===== src/rtl/divider_pkg.sv =====
`default_nettype none
// ============================================================================
// Module      : divider_pkg
// Description : Shared definitions for the restoring divider: state encoding
//               constants and the FSM state type.
// Revision    : 1.0 - initial release
// ============================================================================
package divider_pkg;

  localparam int STATE_W = 3;

  localparam logic [STATE_W-1:0] S_IDLE  = 3'd0;
  localparam logic [STATE_W-1:0] S_SHIFT = 3'd1;
  localparam logic [STATE_W-1:0] S_SUB   = 3'd2;
  localparam logic [STATE_W-1:0] S_FIX   = 3'd3;
  localparam logic [STATE_W-1:0] S_DONE  = 3'd4;

  typedef enum logic [STATE_W-1:0] {
    ST_IDLE  = S_IDLE,
    ST_SHIFT = S_SHIFT,
    ST_SUB   = S_SUB,
    ST_FIX   = S_FIX,
    ST_DONE  = S_DONE
  } state_t;

endpackage
`default_nettype wire


===== src/rtl/div_sub_stage.sv =====
`default_nettype none
// ============================================================================
// Module      : div_sub_stage
// Description : Combinational WIDTH+1-bit trial subtraction A - {0,M}.
//               o_ge is high when A >= M (difference is non-negative).
// Ports       : i_a    [WIDTH:0]   partial remainder
//               i_m    [WIDTH-1:0] divisor
//               o_diff [WIDTH:0]   A - {0,M}
//               o_ge   1           A >= M
// Revision    : 1.0 - initial release
// ============================================================================
module div_sub_stage #(
  parameter int WIDTH = 8
) (
  input  logic [WIDTH:0]   i_a,
  input  logic [WIDTH-1:0] i_m,
  output logic [WIDTH:0]   o_diff,
  output logic             o_ge
);

  assign o_diff = i_a - {1'b0, i_m};
  // A never exceeds 2M-1, so the MSB of the wrapped difference is a valid sign.
  assign o_ge   = ~o_diff[WIDTH];

endmodule
`default_nettype wire


===== src/rtl/restoring_divider.sv =====
`default_nettype none
// ============================================================================
// Module      : restoring_divider
// Description : Sequential restoring (shift-and-subtract) integer divider.
//               One quotient bit per two clocks (SHIFT then SUB).
//               Optional macro SIGNED_DIV_EN: two's complement operands,
//               magnitude division plus a one-cycle sign FIX state.
// Ports       : clk          rising-edge clock
//               reset        asynchronous active-low reset
//               start        request, sampled when not busy
//               dividend     numerator   [WIDTH-1:0]
//               divisor      denominator [WIDTH-1:0]
//               quotient     registered result [WIDTH-1:0]
//               remainder    registered result [WIDTH-1:0]
//               busy         high while iterating
//               o_ready      high in DONE, results valid
//               div_by_zero  high in DONE when the divisor was zero
// Revision    : 1.0 - initial release
// ============================================================================
module restoring_divider #(
  parameter int WIDTH = 8
) (
  input  logic             clk,
  input  logic             reset,
  input  logic             start,
  input  logic [WIDTH-1:0] dividend,
  input  logic [WIDTH-1:0] divisor,
  output logic [WIDTH-1:0] quotient,
  output logic [WIDTH-1:0] remainder,
  output logic             busy,
  output logic             o_ready,
  output logic             div_by_zero
);

  import divider_pkg::*;

  localparam int              CNT_W      = $clog2(WIDTH + 1);
  localparam logic [CNT_W-1:0] C_CNT_INIT = CNT_W'(WIDTH);
  localparam logic [CNT_W-1:0] C_CNT_ONE  = CNT_W'(1);

  state_t           r_state;
  logic [WIDTH:0]   r_a;
  logic [WIDTH-1:0] r_q;
  logic [WIDTH-1:0] r_m;
  logic [CNT_W-1:0] r_count;

  logic [WIDTH:0]   w_diff;
  logic             w_ge;
  logic [WIDTH:0]   w_a_next;
  logic [WIDTH-1:0] w_q_next;
  logic [WIDTH-1:0] w_dd_load;
  logic [WIDTH-1:0] w_dv_load;

`ifdef SIGNED_DIV_EN
  logic r_sq;
  logic r_sr;
  // Division runs on magnitudes; -2^(WIDTH-1) maps onto itself, which is the
  // correct unsigned magnitude.
  assign w_dd_load = dividend[WIDTH-1] ? (~dividend + WIDTH'(1)) : dividend;
  assign w_dv_load = divisor[WIDTH-1]  ? (~divisor  + WIDTH'(1)) : divisor;
`else
  assign w_dd_load = dividend;
  assign w_dv_load = divisor;
`endif

  div_sub_stage #(
    .WIDTH (WIDTH)
  ) u_sub (
    .i_a    (r_a),
    .i_m    (r_m),
    .o_diff (w_diff),
    .o_ge   (w_ge)
  );

  // Restore A when the trial subtraction goes negative.
  assign w_a_next = w_ge ? w_diff : r_a;
  assign w_q_next = {r_q[WIDTH-1:1], w_ge};

  always_ff @(posedge clk or negedge reset) begin
    if (!reset) begin
      r_state     <= ST_IDLE;
      r_a         <= '0;
      r_q         <= '0;
      r_m         <= '0;
      r_count     <= '0;
      quotient    <= '0;
      remainder   <= '0;
      busy        <= 1'b0;
      o_ready     <= 1'b0;
      div_by_zero <= 1'b0;
`ifdef SIGNED_DIV_EN
      r_sq        <= 1'b0;
      r_sr        <= 1'b0;
`endif
    end else begin
      case (r_state)
        ST_IDLE, ST_DONE: begin
          if (start) begin
            o_ready     <= 1'b0;
            div_by_zero <= 1'b0;
            r_a         <= '0;
            r_q         <= w_dd_load;
            r_m         <= w_dv_load;
            r_count     <= C_CNT_INIT;
`ifdef SIGNED_DIV_EN
            r_sq        <= dividend[WIDTH-1] ^ divisor[WIDTH-1];
            r_sr        <= dividend[WIDTH-1];
`endif
            if (divisor == '0) begin
              // Raw dividend goes to remainder, even in the signed build.
              r_state     <= ST_DONE;
              quotient    <= '1;
              remainder   <= dividend;
              div_by_zero <= 1'b1;
              o_ready     <= 1'b1;
            end else begin
              r_state <= ST_SHIFT;
              busy    <= 1'b1;
            end
          end
        end

        ST_SHIFT: begin
          {r_a, r_q} <= {r_a[WIDTH-1:0], r_q, 1'b0};
          r_state    <= ST_SUB;
        end

        ST_SUB: begin
          r_a     <= w_a_next;
          r_q     <= w_q_next;
          r_count <= r_count - C_CNT_ONE;
          if (r_count == C_CNT_ONE) begin
            quotient  <= w_q_next;
            remainder <= w_a_next[WIDTH-1:0];
`ifdef SIGNED_DIV_EN
            r_state   <= ST_FIX;
`else
            r_state   <= ST_DONE;
            busy      <= 1'b0;
            o_ready   <= 1'b1;
`endif
          end else begin
            r_state <= ST_SHIFT;
          end
        end

`ifdef SIGNED_DIV_EN
        ST_FIX: begin
          if (r_sq) quotient  <= ~quotient  + WIDTH'(1);
          if (r_sr) remainder <= ~remainder + WIDTH'(1);
          r_state <= ST_DONE;
          busy    <= 1'b0;
          o_ready <= 1'b1;
        end
`endif

        default: begin
          r_state <= ST_IDLE;
          busy    <= 1'b0;
        end
      endcase
    end
  end

endmodule
`default_nettype wire


===== config.mk =====
export PLATFORM = asap7
export DESIGN_NAME = restoring_divider
export DESIGN_NICKNAME = d
export VERILOG_FILES = /design/src/rtl/divider_pkg.sv /design/src/rtl/div_sub_stage.sv /design/src/rtl/restoring_divider.sv
export SDC_FILE = /design/constraint.sdc
export NUM_CORES = 1
export LEC_CHECK = 0
export BUFFER_PORTS_ARGS = -buffer_cell BUFx2_ASAP7_75t_R
export CAP_MARGIN = 20
export CORE_MARGIN = 1
export CORE_UTILIZATION = 45
export CORNER = TC
export CTS_CLUSTER_SIZE = 25
export DETAILED_ROUTE_END_ITERATION = 6
export PLACE_DENSITY_LB_ADDON = 0.2
export SLEW_MARGIN = 40
export SYNTH_ARGS = -nofsm -noshare
export SYNTH_HDL_FRONTEND = slang
export SYNTH_SLANG_ARGS = --single-unit

===== constraint.sdc =====
# times in ps, capacitances in fF
create_clock -name clk -period 450 [get_ports clk]
set_input_delay 22.5 -clock clk [delete_from_list [all_inputs] [get_ports clk]]
set_output_delay 22.5 -clock clk [all_outputs]
set_load 1 [all_outputs]

; ---- Word level (Yosys, flattened, before mapping)
; Index checks and enable logic that the tools add are counted.
[word_totals]
ff_bits = 51
out_inout_bits = 19
input_bits = 19
word_cells = 67
[classes]
reduce_logical = 14
muxes = 27
bitwise_logic = 3
n_eq_ne = 9
n_addsub = 2
[op_table]
columns = cell, count
row1 = $mux 8, 7
row2 = $pmux 8 s2, 2
row3 = $pmux 9 s3, 1
row4 = $pmux 8 s3, 1
row5 = $mux 9, 2
row6 = $ne 2x2->1 const B, 5
row7 = $mux 3, 3
row8 = $pmux 3 s3, 1
row9 = $reduce_and 3->1, 3
row10 = $sub 9x8->9, 1
row11 = $logic_not 8->1, 1
row12 = $pmux 4 s2, 1
row13 = $reduce_and 4->1, 2
row14 = $mux 1, 6
row15 = $reduce_and 2->1, 3
row16 = $eq 4x1->1 const B, 1
row17 = $mux 4, 1
row18 = $reduce_bool 2->1, 2
row19 = $sub 4x1->4 const B, 1
row20 = $eq 3x1->1 const B, 1
row21 = $eq 3x2->1 const B, 1
row22 = $eq 3x3->1 const B, 1
row23 = $logic_not 3->1, 1
row24 = $not 1->1, 3
row25 = other kinds (4), 4

; ---- Logic depth before layout (Yosys ltp)
; Gate-level depths: netlist (run 1).
[depth]
ltp_word = 4
ltp_mapped = 11
ltp_nobuf = 10

; ---- Hierarchy
; Synthesis (run 1) repeated with hierarchy kept, for this count alone.
[unflattened]
cells_unflattened = 331
hier_area_um2 = 45.417
[modules_own_cells]
columns = mod, cells_each, n_inst, area_per_inst_um2, seq_area_each_um2
row1 = restoring_divider, 257, 1, 37.062, 19.333
row2 = div_sub_stage, 74, 1, 8.354, 0.000

; ---- Worst setup path after synthesis (run 1)
; OpenSTA, ideal clock, no wires.
[synth_timing]
path_kind = reg-to-reg
start = reg r_m[0]
end = reg r_a[6]
t_arrival_ps = 367.3
slack_ps = 54.3
t_required_ps = 421.7
synth_period_minus_slack_ps = 395.7
path_buffers = 1
setup_ps = 28.3
path_stages_with_launch = 12
cell_sequence = DFFASRHQNx1 -> INVx1 -> AND2x2 -> FAx1 -> MAJx2 -> MAJx2 -> AO221x2 -> XNOR2x1 -> BUFx6f -> OR3x1 -> OA211x2 -> OAI21x1
[synth_between]
elab_chain_cells = 3
[synth_rtl]
columns = item, line_no
row1 = "start, declared", restoring_divider.sv:44  ; logic [WIDTH-1:0] r_m;
row2 = "start signal, assigned", restoring_divider.sv:103  ; r_m <= w_dv_load;
row3 = $sub 9x8->9, div_sub_stage.sv:21  ; assign o_diff = i_a - {1'b0, i_m};
row4 = $mux 9, restoring_divider.sv:76  ; assign w_a_next = w_ge ? w_diff : r_a;
row5 = $pmux 9 s3, restoring_divider.sv:96  ; case (r_state)
row6 = "end signal, assigned", restoring_divider.sv:124  ; {r_a, r_q} <= {r_a[WIDTH-1:0], r_q, 1'b0};
row7 = "end signal, assigned", restoring_divider.sv:129  ; r_a <= w_a_next;
row8 = "end, declared", restoring_divider.sv:42  ; logic [WIDTH:0] r_a;
; No other way between the ends. The select of a mux whose other input is x is not followed.
; A chain may end at the register's enable or synchronous reset.

; ---- Final worst setup path (run 1)
; Ends and elaborated chain as after synthesis.

==> results of run 1 <==
per-layer routing:
metal  vias up  GRT usage [%]  wire length (um)
M4          15           2.01                70
M5           0           1.54                15
M7           -              0                 0
M1        1245              -                 -
M6           0              0                 0
M3         136           17.0               440
M2        1791           18.3               343
power breakdown:
part	internal (uW)	total (uW)	switching [uW]
Clock	15.4	62.9	47.5
Combinational	270	535	265
Sequential	222	276	53.5
cells in the final DEF, fill, tap and decap left out, types with 4 or more instances in the layout:
cell type | Yosys | layout
AO221x1_ASAP7_75t_R | 6 | 6
AOI22x1_ASAP7_75t_R | 8 | 8
AND2x2_ASAP7_75t_R | 13 | 13
MAJx2_ASAP7_75t_R | 4 | 4
AND3x1_ASAP7_75t_R | 9 | 9
AO21x1_ASAP7_75t_R | 27 | 27
NAND2x1_ASAP7_75t_R | 14 | 14
AO22x1_ASAP7_75t_R | 5 | 5
OA211x2_ASAP7_75t_R | 4 | 4
AO32x1_ASAP7_75t_R | 9 | 9
INVx1_ASAP7_75t_R | 47 | 47
OA21x2_ASAP7_75t_R | 20 | 20
AOI21x1_ASAP7_75t_R | 7 | 7
BUFx3_ASAP7_75t_R | 1 | 6
OAI21x1_ASAP7_75t_R | 4 | 4
DFFASRHQNx1_ASAP7_75t_R | 51 | 51
NOR2x1_ASAP7_75t_R | 14 | 14
OR3x1_ASAP7_75t_R | 21 | 21
BUFx2_ASAP7_75t_R | 13 | 75
XNOR2x2_ASAP7_75t_R | 10 | 10
TIEHIx1_ASAP7_75t_R | 1 | 51
through the flow:
step / setup slack, ps / power, uW
global route: 14.5 / 912
floorplan: 54.3 / 752
global placement: 42.6 / 806
detailed placement: 36.1 / 810
CTS: 30.4 / 876
finish: 28.7 / 874
what timing repair did:
| item | CTS | global route |
|---|---|---|
| hold buffers | 34 | 0 |
| setup buffers | 0 | 0 |
| endpoints found under the hold margin | 72 | 0 |
how the worst max path moves through the flow:
stage / startpoint / end / slack (ps)
3_3_place_gp: r_m[0] / r_a[6] / 43
6_report: r_m[0] / r_a[6] / 29
5_1_grt: r_m[0] / r_a[6] / 15
4_1_cts: r_m[0] / r_a[6] / 30
2_1_floorplan: r_m[0] / r_a[6] / 54
3_5_place_dp: r_m[0] / r_a[6] / 36
cell type report:
cell class	count	area, um2
sequential	51	19.3
tie	51	2.23
timing repair buffer	76	5.63
clock inverter	3	0.481
tap	72	2.10
fill	560	42.3
clock buffer	5	0.365
multi-input combinational	195	20.9
inverter	49	2.22
cells by family (layout without fill, tap and decap cells):
kind of cell	Yosys count	in the layout	synth area share, %
other cells	1	51	0.0996
xor+xnor	14	14	5.18
fa+ha+maj	5	5	1.66
flops	51	51	44.0
buf+inv	65	133	8.34
compound gates	95	95	24.2
simple gates	81	81	16.4
sequential cells by signal, indices dropped and copies added, names as in the netlist, 3 cells and up:
| register | cells |
|---|---|
| r_a | 9 |
| quotient | 8 |
| r_m | 8 |
| r_q | 8 |
| remainder | 8 |
| r_count | 4 |
| r_state | 3 |
worst max-delay path, delay by kind of cell, from the launching register on:
family,cells,cell delay [ps]
flops,1,74
simple gates,2,69
xor+xnor,1,48
buf+inv,1,28
fa+ha+maj,3,92
compound gates,3,89
==> run_summary.xml, run 1 <==
<?xml version="1.0" encoding="UTF-8"?>
<metrics>
  <group name="outcome">
    <metric name="status" unit="">finished, final reports clean</metric>
  </group>
  <group name="synth">
    <metric name="synth-seq-cells" unit="">51</metric>
    <metric name="synth_top_cells_by_count" unit="">DFFASRHQNx1_ASAP7_75t_R, INVx1_ASAP7_75t_R, AO21x1_ASAP7_75t_R</metric>
    <metric name="cell_variety_after_synth" unit="">36</metric>
    <metric name="postSynthAreaPerCell" unit="um2">0.141</metric>
    <metric name="synthesis.yosys.warnings" unit="">1</metric>
    <metric name="synth_flop_cell" unit="">DFFASRHQNx1_ASAP7_75t_R</metric>
    <metric name="synthCells" unit="">312</metric>
    <metric name="seq_area_frac_synth" unit="%">44.0</metric>
    <metric name="yosysTopAreaCell" unit="">DFFASRHQNx1_ASAP7_75t_R</metric>
    <metric name="yosys.cell_count.top_type" unit="">DFFASRHQNx1_ASAP7_75t_R</metric>
    <metric name="ys_async_sr_fraction" unit="%">100</metric>
    <metric name="synthTopCellsByArea" unit="">DFFASRHQNx1_ASAP7_75t_R, AO21x1_ASAP7_75t_R, INVx1_ASAP7_75t_R</metric>
    <metric name="synth.cell_area" unit="um2">43.9</metric>
    <metric name="yosys.area.top_type_share" unit="%">44.0</metric>
  </group>
  <group name="layout">
    <metric name="diodes" unit="">0</metric>
    <metric name="fin_util" unit="%">55.7</metric>
    <metric name="synthesis_to_layout_area_growth" unit="%">21.2</metric>
    <metric name="drive_above_1_share" unit="%">34.2</metric>
    <metric name="final_cell_count_no_fill" unit="">502</metric>
    <metric name="design_area" unit="um2">53.2</metric>
    <metric name="final_net_count" unit="">449</metric>
  </group>
  <group name="sta">
    <metric name="unrepaired_setup_endpoints_after_global_routing" unit="">no</metric>
    <metric name="totalNegativeSetupSlack" unit="ps">0</metric>
    <metric name="timing_worst_slew_pin_value" unit="ps">156</metric>
    <metric name="clock.fmax" unit="GHz">2.37</metric>
    <metric name="final.period_utilization" unit="%">93.6</metric>
    <metric name="post-route-min-period" unit="ps">421</metric>
    <metric name="timing_max_transition_violations_final" unit="">0</metric>
    <metric name="worst_hold_slack" unit="ps">9.30</metric>
    <metric name="final_count_of_negative_setup_slack_endpoints" unit="">0</metric>
    <metric name="max-slew-margin-rel" unit="%">51.1</metric>
    <metric name="clock-skew-final" unit="ps">7.21</metric>
    <metric name="final_hold_viol_count" unit="">0</metric>
  </group>
  <group name="cts">
    <metric name="cts-htree-levels" unit="">2</metric>
    <metric name="clkLatencyLatePin" unit="ps">60</metric>
    <metric name="cts_buffer_depth" unit="">2</metric>
    <metric name="clockRootBuffer" unit="">BUFx2_ASAP7_75t_R</metric>
    <metric name="post_cts.resized_instances" unit="">0</metric>
    <metric name="cts_sinks" unit="">51</metric>
    <metric name="tritoncts" unit="">built</metric>
    <metric name="cts_inserted_buffers" unit="">5</metric>
    <metric name="clkSlewWorstSetupHoldPaths" unit="ps">48</metric>
  </group>
  <group name="setup_path">
    <metric name="slowest_cell_on_crit_path" unit="">DFFASRHQNx1_ASAP7_75t_R</metric>
    <metric name="worstReg2RegEnd" unit="">r_a[6]</metric>
    <metric name="arrival_time_worst_endpoint" unit="ps">461</metric>
    <metric name="register_to_register_path_setup_slack" unit="ps">29</metric>
    <metric name="worstPathRequired" unit="ps">490</metric>
    <metric name="max_stage_delay" unit="ps">74</metric>
    <metric name="timing.critical_path.mode_cell" unit="">MAJx2_ASAP7_75t_R</metric>
    <metric name="path_cells" unit="">INVx1, AND2x2, FAx1, MAJx2, MAJx2, AO221x2, XNOR2x1, OR3x1, OA211x2, OAI21x1</metric>
    <metric name="setup.worst_path.start_class" unit="">flop</metric>
    <metric name="rr_startpoint" unit="">r_m[0]</metric>
    <metric name="worstRegToRegCells" unit="">10</metric>
    <metric name="crit_fanout" unit="">12</metric>
    <metric name="crit_path_end_kind" unit="">flop</metric>
    <metric name="timing_worst_setup_path_type" unit="">reg2reg</metric>
  </group>
  <group name="placement">
    <metric name="placed_area" unit="um2">49.9</metric>
    <metric name="place.detailed.hpwl" unit="um">620</metric>
    <metric name="port_buffers" unit="">37</metric>
    <metric name="gpl.final_weighted_congestion" unit="">0.568</metric>
    <metric name="placedCellCount" unit="">460</metric>
  </group>
  <group name="drt">
    <metric name="overall_via_count_from_detail_route" unit="">3187</metric>
    <metric name="remaining_drc_errors" unit="">0</metric>
    <metric name="avgRoutedWirePerCell" unit="um">1.73</metric>
    <metric name="antenna_violating_nets_post_route" unit="">0</metric>
    <metric name="via_per_inst" unit="">6.35</metric>
    <metric name="drt_iter0_drc" unit="">86</metric>
    <metric name="firstDrtPassIters" unit="">4</metric>
    <metric name="drt-total-wl" unit="um">870</metric>
  </group>
  <group name="power">
    <metric name="vdd_drop_max" unit="uV">3970</metric>
    <metric name="power_leakage" unit="uW">0.0350</metric>
    <metric name="p_per_area" unit="mW/mm2">16400</metric>
  </group>
  <group name="min_path">
    <metric name="hold_path_end" unit="">r_m[1]</metric>
    <metric name="timing.hold.worst.class" unit="">in2reg</metric>
    <metric name="hold-path-cell-count" unit="">4</metric>
    <metric name="timing.hold.worst.start" unit="">divisor[1]</metric>
  </group>
  <group name="floorplanning">
    <metric name="chipWidth" unit="um">11.9</metric>
    <metric name="fp.dieArea" unit="um2">141</metric>
    <metric name="initial_utilization" unit="%">46.0</metric>
    <metric name="ioPinCount" unit="">38</metric>
    <metric name="die_height" unit="um">11.9</metric>
    <metric name="core.rowCount" unit="">36</metric>
    <metric name="core_area" unit="um2">95.5</metric>
  </group>
  <group name="grt">
    <metric name="grt_overflow_total" unit="">0</metric>
    <metric name="via_count_of_the_first_global_routing_pass" unit="">2984</metric>
    <metric name="track_usage" unit="%">7.98</metric>
    <metric name="grt_max_degree" unit="">37</metric>
    <metric name="global_route_wire_length_before_repair" unit="um">1430</metric>
  </group>
  <group name="job">
    <metric name="max_cap_violations" unit="">0</metric>
  </group>
</metrics>
(Power assumes the default switching activity.)
==> inputs of run 2 (changes only) <==
==> constraint.sdc (replaced) <==
# times in ps, capacitances in fF
create_clock -name clk -period 450 [get_ports clk]
set_input_delay 90 -clock clk [delete_from_list [all_inputs] [get_ports clk]]
set_output_delay 90 -clock clk [all_outputs]
set_load 1 [all_outputs]
==> run 2 against run 1 <==
Compared with the run above: total power shrank 0.50%; sequential power is essentially flat; clock skew grew 1.2 ps; count of clock-buffer cells in the layout is the same; core utilization shrank 2.8 points; clock power grew 5.1%; register-to-register slack lost 2 ps; first-iteration DRC count grew 10%; via count shrank 5.6%; critical endpoint unchanged; critical path depth is the same.
==> run_summary.xml, run 2 (same netlist as run 1, synthesis figures left out) <==
<?xml version="1.0" encoding="UTF-8"?>
<metrics>
  <group name="power">
    <metric name="vdd_drop_max" unit="uV">4270</metric>
    <metric name="power_leakage" unit="uW">0.0326</metric>
    <metric name="total_power" unit="uW">869</metric>
    <metric name="p_per_area" unit="mW/mm2">17200</metric>
  </group>
  <group name="placement">
    <metric name="placed_area" unit="um2">49.8</metric>
    <metric name="place.detailed.hpwl" unit="um">614</metric>
    <metric name="port_buffers" unit="">37</metric>
    <metric name="gpl.final_weighted_congestion" unit="">0.556</metric>
  </group>
  <group name="layout">
    <metric name="max_ffs_per_register" unit="">9</metric>
    <metric name="final_net_count" unit="">414</metric>
    <metric name="design_area" unit="um2">50.5</metric>
    <metric name="n_fill_cell" unit="">542</metric>
    <metric name="fin_util" unit="%">52.9</metric>
    <metric name="drive_above_1_share" unit="%">28.4</metric>
    <metric name="biggest_register" unit="">r_a</metric>
    <metric name="diodes" unit="">0</metric>
    <metric name="most_frequent_cells_in_the_layout" unit="">DFFASRHQNx1_ASAP7_75t_R, TIEHIx1_ASAP7_75t_R, INVx1_ASAP7_75t_R</metric>
    <metric name="synthesis_to_layout_area_growth" unit="%">15.0</metric>
  </group>
  <group name="setup_path">
    <metric name="crit_fanout" unit="">12</metric>
    <metric name="rr_startpoint" unit="">r_m[0]</metric>
    <metric name="slowest_cell_on_crit_path" unit="">DFFASRHQNx1_ASAP7_75t_R</metric>
    <metric name="arrival_time_worst_endpoint" unit="ps">463</metric>
    <metric name="register_to_register_path_setup_slack" unit="ps">27</metric>
    <metric name="worstRegToRegCells" unit="">10</metric>
    <metric name="max_stage_delay" unit="ps">75</metric>
    <metric name="timing_worst_setup_path_type" unit="">reg2reg</metric>
    <metric name="path_cells" unit="">INVx1, AND2x2, FAx1, MAJx2, MAJx2, AO221x2, XNOR2x1, OR3x1, OA211x2, OAI21x1</metric>
    <metric name="setup.worst_path.start_class" unit="">flop</metric>
    <metric name="worstReg2RegEnd" unit="">r_a[6]</metric>
    <metric name="worstPathRequired" unit="ps">490</metric>
    <metric name="crit_start" unit="">r_m[0]</metric>
    <metric name="crit_path_end_kind" unit="">flop</metric>
    <metric name="timing.critical_path.mode_cell" unit="">MAJx2_ASAP7_75t_R</metric>
  </group>
  <group name="min_path">
    <metric name="hold_path_end" unit="">r_m[1]</metric>
    <metric name="hold-path-cell-count" unit="">2</metric>
    <metric name="timing.hold.worst.class" unit="">in2reg</metric>
    <metric name="timing.hold.worst.start" unit="">divisor[1]</metric>
  </group>
  <group name="sta">
    <metric name="timing_max_transition_violations_final" unit="">0</metric>
    <metric name="worst_hold_slack" unit="ps">39.9</metric>
    <metric name="final.period_utilization" unit="%">94.0</metric>
    <metric name="totalNegativeSetupSlack" unit="ps">0</metric>
    <metric name="final_count_of_negative_setup_slack_endpoints" unit="">0</metric>
    <metric name="post-route-min-period" unit="ps">423</metric>
    <metric name="timing_worst_slew_pin_value" unit="ps">154</metric>
    <metric name="max-slew-margin-rel" unit="%">51.8</metric>
    <metric name="unrepaired_setup_endpoints_after_global_routing" unit="">no</metric>
    <metric name="clock.fmax" unit="GHz">2.36</metric>
    <metric name="clock-skew-final" unit="ps">8.40</metric>
    <metric name="final_hold_viol_count" unit="">0</metric>
  </group>
  <group name="grt">
    <metric name="track_usage" unit="%">7.34</metric>
    <metric name="grt_overflow_total" unit="">0</metric>
    <metric name="grt_max_degree" unit="">52</metric>
    <metric name="global_route_wire_length_before_repair" unit="um">1330</metric>
    <metric name="via_count_of_the_first_global_routing_pass" unit="">2819</metric>
  </group>
  <group name="cts">
    <metric name="cts_buffer_depth" unit="">2</metric>
    <metric name="post_cts.resized_instances" unit="">0</metric>
    <metric name="cts_sinks" unit="">51</metric>
    <metric name="clkLatencyLatePin" unit="ps">62</metric>
    <metric name="cts-htree-levels" unit="">2</metric>
    <metric name="cts-hold-fix-buffers" unit="">0</metric>
    <metric name="clkSlewWorstSetupHoldPaths" unit="ps">54</metric>
    <metric name="tritoncts" unit="">built</metric>
    <metric name="cts_inserted_buffers" unit="">5</metric>
    <metric name="clockRootBuffer" unit="">BUFx2_ASAP7_75t_R</metric>
    <metric name="post-cts-setup-buffer-count" unit="">0</metric>
  </group>
  <group name="floorplanning">
    <metric name="fp.dieArea" unit="um2">141</metric>
    <metric name="core.rowCount" unit="">36</metric>
    <metric name="core_area" unit="um2">95.5</metric>
    <metric name="die_height" unit="um">11.9</metric>
    <metric name="initial_utilization" unit="%">46.0</metric>
    <metric name="ioPinCount" unit="">38</metric>
    <metric name="chipWidth" unit="um">11.9</metric>
  </group>
  <group name="drt">
    <metric name="drt-total-wl" unit="um">824</metric>
    <metric name="antenna_violating_nets_post_route" unit="">0</metric>
    <metric name="drt_iter0_drc" unit="">95</metric>
    <metric name="overall_via_count_from_detail_route" unit="">3008</metric>
    <metric name="remaining_drc_errors" unit="">0</metric>
    <metric name="avgRoutedWirePerCell" unit="um">1.76</metric>
    <metric name="firstDrtPassIters" unit="">3</metric>
    <metric name="via_per_inst" unit="">6.44</metric>
  </group>
  <group name="job">
    <metric name="max_cap_violations" unit="">0</metric>
  </group>
  <group name="outcome">
    <metric name="status" unit="">finished, final reports clean</metric>
  </group>
</metrics>
run 2: cell count changes in the layout (fill, tap and decap cells not counted), sizes merged:
cell and change:
BUF -35, CKINVDC -1, INV +1
run 2: where the power goes:
| group | internal [uW] | leakage (uW) | switching (uW) |
|---|---|---|---|
| Clock | 16.4 | 0.000776 | 49.7 |
| Sequential | 222 | 0.00901 | 53.6 |
| Combinational | 264 | 0.0228 | 263 |
| Total | 503 | 0.0326 | 366 |
run 2: area by class of cell:
type / instances / area [um2] / share of cell area (%)
tap: 72 / 2.10 / 4.16
timing repair buffer: 41 / 3.06 / 6.06
sequential: 51 / 19.3 / 38.3
clock inverter: 3 / 0.335 / 0.664
inverter: 49 / 2.22 / 4.39
tie: 51 / 2.23 / 4.42
clock buffer: 5 / 0.365 / 0.722
multi-input combinational: 195 / 20.9 / 41.3
run 2: worst max path at each step:
stage	end	slack, ps	cells past startpoint
2_1_floorplan	r_a[6]	54	11
3_3_place_gp	r_a[6]	43	10
3_5_place_dp	r_a[6]	36	10
4_1_cts	r_a[6]	28	10
5_1_grt	r_a[6]	17	10
6_report	r_a[6]	27	10
run 2: stage by stage:
step / worst slack (ps) / instances
after floorplan: 54.3 / 362
after global placement: 42.7 / 459
after detailed placement: 36.0 / 459
after CTS: 28.0 / 467
after global routing: 17.3 / 467
final: 26.9 / 467
run 2: per-layer routing:
| layer | part of all wire [%] | global-route usage [%] | wire (um) |
|---|---|---|---|
| M2 | 40 | 17.0 | 333 |
| M3 | 49 | 15.0 | 400 |
| M7 | 0 | 0 | 0 |
| M5 | 2.2 | 1.81 | 18 |
| M6 | 0 | 0 | 0 |
| M4 | 8.9 | 2.01 | 73 |
run 2: critical path, delay by kind of cell, from the launching register on:
family / cells / cell delay [ps]
buffers and inverters: 1 / 28
AOI/OAI and AO/OA: 3 / 89
DFF: 1 / 75
xor gates and xnor gates: 1 / 47
adders and majority gates: 3 / 94
and+or+nand+nor: 2 / 69
==> inputs of run 3 (changes only) <==
--- a/config.mk
+++ b/config.mk
@@ -10,9 +10,11 @@
 export CORE_MARGIN = 1
 export CORE_UTILIZATION = 45
 export CORNER = TC
+export CTS_BUF_LIST = BUFx8_ASAP7_75t_R
 export CTS_CLUSTER_SIZE = 25
 export DETAILED_ROUTE_END_ITERATION = 6
 export PLACE_DENSITY_LB_ADDON = 0.2
+export REMOVE_ABC_BUFFERS = 1
 export SLEW_MARGIN = 40
 export SYNTH_ARGS = -nofsm -noshare
 export SYNTH_HDL_FRONTEND = slang
==> run 3 against run 2 <==
Compared with the run above: clock skew fell by 4.5 ps; wire length rose by 6.6%; final cell count did not move; highest routed layer unchanged; critical endpoint is now remainder[2]; combinational power rose by 0.9%; clock power rose by 33%; count of clock-buffer cells in the layout did not move; sequential cell count did not move; setup slack improved by 12 ps; hold slack improved by 6.9 ps; global-route usage rose by 0.49 points; non-clock buffer count did not move.
==> run_summary.xml, run 3 (same netlist as run 1, synthesis figures left out) <==
<?xml version="1.0" encoding="UTF-8"?>
<metrics>
  <group name="outcome">
    <metric name="status" unit="">finished, final reports clean</metric>
  </group>
  <group name="floorplanning">
    <metric name="initial_utilization" unit="%">46.0</metric>
    <metric name="die_height" unit="um">11.9</metric>
    <metric name="core.rowCount" unit="">36</metric>
    <metric name="ioPinCount" unit="">38</metric>
    <metric name="core_area" unit="um2">95.5</metric>
    <metric name="chipWidth" unit="um">11.9</metric>
    <metric name="fp.dieArea" unit="um2">141</metric>
  </group>
  <group name="grt">
    <metric name="grt_max_degree" unit="">52</metric>
    <metric name="grt_overflow_total" unit="">0</metric>
    <metric name="via_count_of_the_first_global_routing_pass" unit="">2854</metric>
    <metric name="global_route_wire_length_before_repair" unit="um">1390</metric>
    <metric name="track_usage" unit="%">7.82</metric>
  </group>
  <group name="placement">
    <metric name="port_buffers" unit="">37</metric>
    <metric name="place.detailed.hpwl" unit="um">652</metric>
    <metric name="gpl.final_weighted_congestion" unit="">0.543</metric>
    <metric name="place_worst_setup_slack" unit="ps">39.2</metric>
  </group>
  <group name="cts">
    <metric name="clkLatencyLatePin" unit="ps">50</metric>
    <metric name="post_cts.resized_instances" unit="">0</metric>
    <metric name="cts_inserted_buffers" unit="">5</metric>
    <metric name="cts_buffer_depth" unit="">2</metric>
    <metric name="cts-htree-levels" unit="">2</metric>
    <metric name="post-cts-setup-buffer-count" unit="">0</metric>
    <metric name="cts-hold-fix-buffers" unit="">0</metric>
    <metric name="tritoncts" unit="">built</metric>
    <metric name="clkSlewWorstSetupHoldPaths" unit="ps">21</metric>
    <metric name="clockRootBuffer" unit="">BUFx8_ASAP7_75t_R</metric>
    <metric name="cts_sinks" unit="">51</metric>
  </group>
  <group name="drt">
    <metric name="m4_length" unit="um">73</metric>
    <metric name="drt_iter0_drc" unit="">111</metric>
    <metric name="drt-m2-wl" unit="um">333</metric>
    <metric name="avgRoutedWirePerCell" unit="um">1.88</metric>
    <metric name="via_per_inst" unit="">6.61</metric>
    <metric name="detailroute.wirelength.m3" unit="um">448</metric>
    <metric name="antenna_violating_nets_post_route" unit="">0</metric>
    <metric name="drt-total-wl" unit="um">878</metric>
    <metric name="firstDrtPassIters" unit="">4</metric>
    <metric name="overall_via_count_from_detail_route" unit="">3087</metric>
    <metric name="remaining_drc_errors" unit="">0</metric>
  </group>
  <group name="power">
    <metric name="power_leakage" unit="uW">0.0333</metric>
    <metric name="p_per_area" unit="mW/mm2">17600</metric>
    <metric name="vdd_drop_max" unit="uV">3920</metric>
  </group>
  <group name="layout">
    <metric name="biggest_register" unit="">r_a</metric>
    <metric name="drive_above_1_share" unit="%">28.1</metric>
    <metric name="final_net_count" unit="">414</metric>
    <metric name="most_frequent_cells_in_the_layout" unit="">DFFASRHQNx1_ASAP7_75t_R, TIEHIx1_ASAP7_75t_R, INVx1_ASAP7_75t_R</metric>
    <metric name="max_ffs_per_register" unit="">9</metric>
    <metric name="synthesis_to_layout_area_growth" unit="%">16.4</metric>
    <metric name="diodes" unit="">0</metric>
  </group>
  <group name="setup_path">
    <metric name="path_cells" unit="">INVx1, AND2x2, FAx1, MAJx2, MAJx2, AO221x2, XNOR2x1, AND4x2, AO221x1, OA21x2</metric>
    <metric name="slowest_cell_on_crit_path" unit="">DFFASRHQNx1_ASAP7_75t_R</metric>
    <metric name="crit_path_end_kind" unit="">flop</metric>
    <metric name="arrival_time_worst_endpoint" unit="ps">444</metric>
    <metric name="timing_worst_setup_path_type" unit="">reg2reg</metric>
    <metric name="max_stage_delay" unit="ps">65</metric>
    <metric name="crit_fanout" unit="">12</metric>
    <metric name="setup.worst_path.start_class" unit="">flop</metric>
    <metric name="worstPathRequired" unit="ps">483</metric>
    <metric name="timing.critical_path.mode_cell" unit="">MAJx2_ASAP7_75t_R</metric>
  </group>
  <group name="sta">
    <metric name="timing_worst_slew_pin_value" unit="ps">207</metric>
    <metric name="final_hold_viol_count" unit="">0</metric>
    <metric name="clock-skew-final" unit="ps">3.92</metric>
    <metric name="unrepaired_setup_endpoints_after_global_routing" unit="">no</metric>
    <metric name="totalNegativeSetupSlack" unit="ps">0</metric>
    <metric name="timing_max_transition_violations_final" unit="">0</metric>
    <metric name="fin_ws" unit="ps">38.4</metric>
    <metric name="max-slew-margin-rel" unit="%">35.2</metric>
    <metric name="final.period_utilization" unit="%">91.5</metric>
    <metric name="post-route-min-period" unit="ps">412</metric>
    <metric name="final_count_of_negative_setup_slack_endpoints" unit="">0</metric>
    <metric name="clock.fmax" unit="GHz">2.43</metric>
  </group>
  <group name="min_path">
    <metric name="timing.hold.worst.class" unit="">in2async</metric>
  </group>
  <group name="job">
    <metric name="max_cap_violations" unit="">0</metric>
  </group>
</metrics>
## run 3: report_power, final
group          total (uW)  internal [uW]  switching [uW]
logic                 532            265             267
registers             279            224            55.2
clock network        88.2           41.1            47.1
total                 899            530             369
## run 3: metrics by stage
step	hold slack, ps	utilization, %	cell area (um2)	instances	power (uW)
3_5_place_dp	58.2	52.1	49.8	459	814
2_1_floorplan	55.2	-	44.6	346	721
4_1_cts	57.7	53.5	51.1	467	901
6_report	46.8	53.5	51.1	467	899
5_1_grt	57.1	53.5	51.1	467	934
3_3_place_gp	57.2	52.1	49.8	459	807
## run 3: per-layer routing
| layer | track usage [%] | vias to the layer above | part of all wire (%) |
|---|---|---|---|
| M7 | 0 | - | 0 |
| M6 | 0 | 0 | 0 |
| M5 | 1.66 | 0 | 2.5 |
| M4 | 2.06 | 25 | 8.3 |
| M3 | 16.3 | 168 | 51 |
| M2 | 18.0 | 1720 | 38 |
| M1 | - | 1174 | - |
## run 3: final cells by class
cell class	count	area (um2)
inverters	49	2.22
repair buffers	41	3.06
multi-input cells	195	20.9
well taps	72	2.10
tie cells	51	2.23
flip-flops and latches	51	19.3
fillers	524	44.4
clock inverters	3	0.437
clock buffers	5	0.875
## run 3: path summary, 6_finish.rpt
| kind | from | end | slack, ps | cells past startpoint |
|---|---|---|---|---|
| max in group asynchronous | reset | r_a[8] | 341 | 1 |
| worst min-delay path | reset | r_m[6] | 47 | 1 |
| worst max register to register | r_m[0] | remainder[2] | 38 | 10 |
| worst min register to register | remainder[5] | remainder[5] | 57 | 1 |
| min in group clk | remainder[5] | remainder[5] | 57 | 1 |
| worst max-delay path | r_m[0] | remainder[2] | 38 | 10 |
## run 3: worst max-delay path, delay by kind of cell, from the launching register on
family          cells  cell delay (ps)
compound gates      3               83
fa+ha+maj           3               92
xor+xnor            1               48
buf+inv             1               27
simple gates        2               76
flops               1               65
